[src/rtl/mux_scan_ctrl.sv]
// Scan controller for a 2-bit 4:1 selector: steps the select through all four
// channels, captures the selector output per channel and hands the frame off.
module mux_scan_ctrl #(
  parameter int DIV      = 4,
  parameter int DATA_LEN = 2
) (
  input  logic                  clk,
  input  logic                  rst,
  input  logic                  start,
  input  logic                  manual,
  input  logic [1:0]            man_sel,
  output logic [1:0]            Y,
  input  logic [DATA_LEN-1:0]   F,
  output logic [4*DATA_LEN-1:0] frame,
  output logic                  frame_valid,
  input  logic                  frame_ready,
  output logic                  busy,
  output logic [1:0]            dbg_state
);

  localparam logic [1:0] IDLE = 2'd0;
  localparam logic [1:0] SCAN = 2'd1;
  localparam logic [1:0] DONE = 2'd2;

  localparam logic [7:0] CNT_LAST = 8'(DIV - 1);

  logic [1:0] state;
  logic [1:0] ch;
  logic [7:0] cnt;

  assign dbg_state = state;

  // Frame handshake: frame is held stable while frame_valid is high; the frame
  // is consumed on the rising edge where frame_valid && frame_ready.
  always_ff @(posedge clk or posedge rst) begin
    if (rst) begin
      state       <= IDLE;
      Y           <= 2'd0;
      ch          <= 2'd0;
      cnt         <= 8'd0;
      frame       <= '0;
      frame_valid <= 1'b0;
      busy        <= 1'b0;
    end else begin
      case (state)
        IDLE: begin
          if (start) begin
            state <= SCAN;
            Y     <= 2'd0;
            ch    <= 2'd0;
            cnt   <= 8'd0;
            busy  <= 1'b1;
          end else begin
            Y <= manual ? man_sel : 2'd0;
          end
        end
        SCAN: begin
          if (cnt == CNT_LAST) begin
            // Y has been stable for DIV full cycles, so F has settled.
            cnt <= 8'd0;
            frame[int'(ch)*DATA_LEN +: DATA_LEN] <= F;
            if (ch == 2'd3) begin
              state       <= DONE;
              frame_valid <= 1'b1;
            end else begin
              ch <= ch + 2'd1;
              Y  <= ch + 2'd1;
            end
          end else begin
            cnt <= cnt + 8'd1;
          end
        end
        DONE: begin
          if (frame_ready) begin
            state       <= IDLE;
            frame_valid <= 1'b0;
            busy        <= 1'b0;
            Y           <= manual ? man_sel : 2'd0;
          end
        end
        default: begin
          state       <= IDLE;
          frame_valid <= 1'b0;
          busy        <= 1'b0;
          Y           <= 2'd0;
        end
      endcase
    end
  end

endmodule

[config.mk]
export PLATFORM = ihp-sg13g2
export DESIGN_NAME = mux_scan_ctrl
export DESIGN_NICKNAME = d
export VERILOG_FILES = /design/src/rtl/mux_scan_ctrl.sv
export SDC_FILE = /design/constraint.sdc
export NUM_CORES = 1
export LEC_CHECK = 0
export ABC_AREA = 1
export BUFFER_PORTS_ARGS = -buffer_cell sg13g2_buf_2
export CELL_PAD_IN_SITES_DETAIL_PLACEMENT = 0
export CELL_PAD_IN_SITES_GLOBAL_PLACEMENT = 1
export CORE_MARGIN = 20
export CORE_UTILIZATION = 40
export DETAILED_ROUTE_END_ITERATION = 10
export GPL_ROUTABILITY_DRIVEN = 0
export PLACE_DENSITY_LB_ADDON = 0.1
export SETUP_SLACK_MARGIN = 0.4
export SYNTH_ARGS = -nofsm -noshare
export SYNTH_HDL_FRONTEND = slang
export SYNTH_SLANG_ARGS = --single-unit
[constraint.sdc]
create_clock -name clk -period 1.7 [get_ports clk]
set_input_delay 0.34 -clock clk [delete_from_list [all_inputs] [get_ports clk]]
set_output_delay 0.34 -clock clk [all_outputs]
set_load 0.01 [all_outputs]
# Word-level counts from Yosys, hierarchy flattened
# Cells that the tools add are included.
# totals
in_bits	9
out_inout_bits	14
register_bits	24
# op_classes
bitwise	2
muxes	23
n_addsub	3
n_shift	2
reduce_logical	9
n_eq_ne	9
# op_table
cell	n
$neg 3->33	1
$shift 2x33->8 const A	1
$shiftx 2x33->8	1
$mux 2	10
$mux 8	2
$pmux 8 s2	1
$pmux 2 s3	2
$reduce_and 4->1	3
$ne 2x2->1 const B	5
$add 8x1->8 const B	1
$bwmux 8	1
$eq 8x2->1 const B	1
$pmux 1 s3	2
$reduce_and 3->1	2
$eq 2x2->1 const B	2
$mux 1	4
$pmux 2 s2	1
$reduce_and 2->1	2
$add 2x1->2 const B	1
$eq 2x1->1 const B	1
$logic_not 2->1	1
$not 1->1	2
$reduce_bool 2->1	1

# Logic depth before layout (Yosys ltp)
# depth
word_depth	4
depth_mapped	9
depth_no_buf	9

# Worst setup path before layout
# OpenSTA, ideal clock, no wires.
# synth_path
path_kind	input to register
start	input frame_ready
end	register frame_valid
path_slack_ns	0.815
t_arrival_ns	0.766
path_stages	6
cell_sequence	nand3b_1 -> nand2_1 -> nand2_2 -> nand3_1 -> nand2_1 -> nand2_1
# synth_between
elab_chain_len	2
# synth_rtl
element	line_no	source
start: declaration	16	input logic frame_ready,
$ne 2x2->1 (no source line)	n/a	
$reduce_and 4->1 (no source line)	n/a	
end signal: assignment	42	frame_valid <= 1'b0;
end signal: assignment	64	frame_valid <= 1'b1;
end signal: assignment	76	frame_valid <= 1'b0;
end: declaration	15	output logic frame_valid,
# Every way passes these cells.
# A chain may end at the register's enable or synchronous reset.

# Final worst setup path
# layout_path
start	register state[1], in the netlist dbg_state[1]
end	register Y[0]
# layout_between
elab_chain_len	3
word_cells_on_any_way	8
classes_between	eq/ne (5); mux (1); reduce/logical (2)
# layout_rtl
element	line_no	source
start: declaration	27	logic [1:0] state;
start signal: assignment	37	state <= IDLE;
start signal: assignment	48	state <= SCAN;
start signal: assignment	63	state <= DONE;
$eq 2x1->1 / $eq 2x2->1 (equally long branches)	45	case (state)
$ne 2x2->1 (no source line)	n/a	
$reduce_and 3->1 (no source line)	n/a	
end signal: assignment	54	Y <= manual ? man_sel : 2'd0;
end signal: assignment	67	Y <= ch + 2'd1;
end signal: assignment	78	Y <= manual ? man_sel : 2'd0;
end: declaration	12	output logic [1:0] Y,
# Parallel ways exist; a longest one is shown, timed or not.

==> flow_summary.toml <==
[flow_run]
timing.max_cap.violations = 0

[sta]
fin_skew_ns = 0.00437
slew_headroom_pct = 89.9
max_slew.worst_pin.slew_ns = 0.252
fmax_mhz = 931
setup_viol = 0
drv_fanout = 0
hold_viol = 0
post-route-min-period_ns = 1.07
rsz0062_at_grt = "no"
tns_ns = 0
post-route-period-util_pct = 63.2
drv_slew = 0

[placement]
dp.cells = 166
portBuffers = 22
dp_hpwl_um = 3080

[drt]
metal2_length_um = 2220
route.detailed.drc = 0
wirelength_um = 3830
vias_per_cell = 5.72
ant_nets = 0
drt_iter0_drc = 34
avgRoutedWirePerCell_um = 22.4
dr_total_vias = 978
metal3WireLength_um = 1610
dr.pass1.iters = 4
wl_metal4_um = 6

[setup_path]
crit_family = "simple AND/OR/NAND/NOR gates"
critPathMaxStageDelay_ns = 0.25
cp_slowest_cell = "dfrbpq_1"
rrSetupSlack_ns = 0.63
crit_start = "dbg_state[1]$_DFFE_PP0P_"
r2r-end = "Y[0]$_DFFE_PP0P_"
cp.arrival_ns = 1.14
critPathKind = "register to register"
cpMostUsedCell = "nand2_1"
timing.rr.start = "dbg_state[1]$_DFFE_PP0P_"
cp.required_ns = 1.76
path_cells = "nor2_2, buf_1, inv_2, nand2_1, a21oi_2, nand2_1, o21ai_1"
end_kind = "register"
cp_max_fo = 6
reg2regPathDepth = 7
cp-start-kind = "register"
crit_buf_inv = 2

[clock_tree]
clock-root-buffer = "buf_4"
cts_buffer_depth = 2
cts_max_level = 2
cts.reportedPaths.clkPinSlew_ns = 0.04
cts_resized = 0
cts_sinks = 24
ctsHoldBuffers = 0
cts_setup_buffers = 0
cts_buffers = 5
clk_latency_ns = 0.19
cts_tree = "built"

[global_routing]
grt_max_degree = 9
grt_pass1_vias = 996
antenna_found_initial = 0
overflow = 0
grt_pass1_wl_um = 6200
grt_usage_pct = 4.59

[floorplanning]
start_util_pct = 43.0
fp.dieW_um = 113
fp.dieArea_mm2 = 0.0127
num_tap_cells = 0
rows = 18
die_h_um = 113
core_mm2 = 0.00493
pin_count = 23

[layout]
n_antenna_cell = 0
fin_cells = 171
final_nets = 182
syn2layout_area_growth_pct = 14.2
fillers = 324
layout_commonest_cell = "nand2_1"
final_cell_mix = "26 x nand2_1, 24 x dfrbpq_1, 22 x buf_2, 20 x inv_1, 17 x nor2_1"
drive_gt1_share_pct = 24.6
final_util_pct = 49.1

[yosys]
mappedNetlistNets = 149
syn_avg_cell_area_um2 = 15.1
ys_seq_area_share_pct = 55.5
syn_inst = 140
ys_ff_latch = 24
yosysWarnings = 1
syn_area_mm2 = 0.00212
synth.distinct_cells = 17

[run_status]
status = "finished, final reports clean"

[power_and_ir_drop]
p_per_area_mw_per_mm2 = 726
p_leak_nw = 164
max-vdd-ir-drop_mv = 4.08
total_power_mw = 1.76

[hold_path]
hp-start = "frame_valid$_DFFE_PP0P_"
holdPathStages = 2
hold_end = "frame_valid$_DFFE_PP0P_"
min_path_type = "register to register"
## metal layers
layer	vias up	GRT usage [%]	part of all wire [%]
Metal4	0	0	0.16
Metal3	4	6.81	42
Metal2	445	12.3	58
Metal1	529	-	-
Metal5	-	0	0
## cell families after synthesis
| logic type | share of synthesized area, % |
|---|---|
| compound gates | 11.4 |
| buf+inv | 6.34 |
| flops | 55.5 |
| simple gates | 26.8 |
## how the worst max path moves through the flow
stage / to / slack (ns) / depth (start not counted)
finish: Y[0]$_DFFE_PP0P_ / 0.63 / 7
global route: frame[4]$_DFFE_PP0P_ / 0.52 / 7
CTS: Y[1]$_DFFE_PP0P_ / 0.63 / 7
detailed placement: Y[0]$_DFFE_PP0P_ / 0.62 / 5
global placement: frame_valid$_DFFE_PP0P_ / 0.62 / 7
floorplan: Y[0]$_DFFE_PP0P_ / 0.74 / 1
## worst min-delay path: cells and delay by family (launching register included)
family,cells,cell delay [ns]
AND/OR/NAND/NOR,2,0.08
flip-flops,1,0.18
## final cells by class
cell class / instances / area, um2 / share of cell area (%)
clock buffers: 5 / 72.6 / 3.00
multi-input cells: 93 / 809 / 33.4
flip-flops and latches: 24 / 1180 / 48.6
inverters: 23 / 134 / 5.55
repair buffers: 26 / 229 / 9.45
## synthesized netlist by cell type
cell	count	share of area, %
a21oi_1	13	5.6
a21oi_2	1	0.68
and2_1	1	0.43
dfrbpq_1	24	55
inv_1	20	5.1
inv_2	2	0.68
inv_4	1	0.51
nand2_1	26	8.9
nand2_2	4	2.1
nand2b_2	1	0.68
nand3_1	8	3.4
nand3b_1	1	0.60
nor2_1	17	5.8
nor2_2	4	2.1
nor3_1	3	1.3
nor3_2	2	1.5
o21ai_1	12	5.1
## registers in the layout, summed over array words and instances (netlist names)
name and flops:
frame_valid 1, Y 2, busy 1, frame 8, ch 2, cnt 8, dbg_state 2
## where the power goes
group          internal (mW)  switching (mW)
clock                  0.109           0.120
sequential              1.05           0.101
combinational          0.166           0.213
total                   1.32           0.434
## metrics by stage
| step | setup slack, ns | hold WS, ns | instance area (um2) |
|---|---|---|---|
| 2_1_floorplan | 0.743 | 0.265 | 2120 |
| 3_3_place_gp | 0.623 | 0.277 | 2350 |
| 3_5_place_dp | 0.623 | 0.286 | 2350 |
| 4_1_cts | 0.627 | 0.297 | 2420 |
| 5_1_grt | 0.523 | 0.310 | 2420 |
| 6_report | 0.625 | 0.289 | 2420 |
No activity file was read; power rests on OpenSTA's default activity.
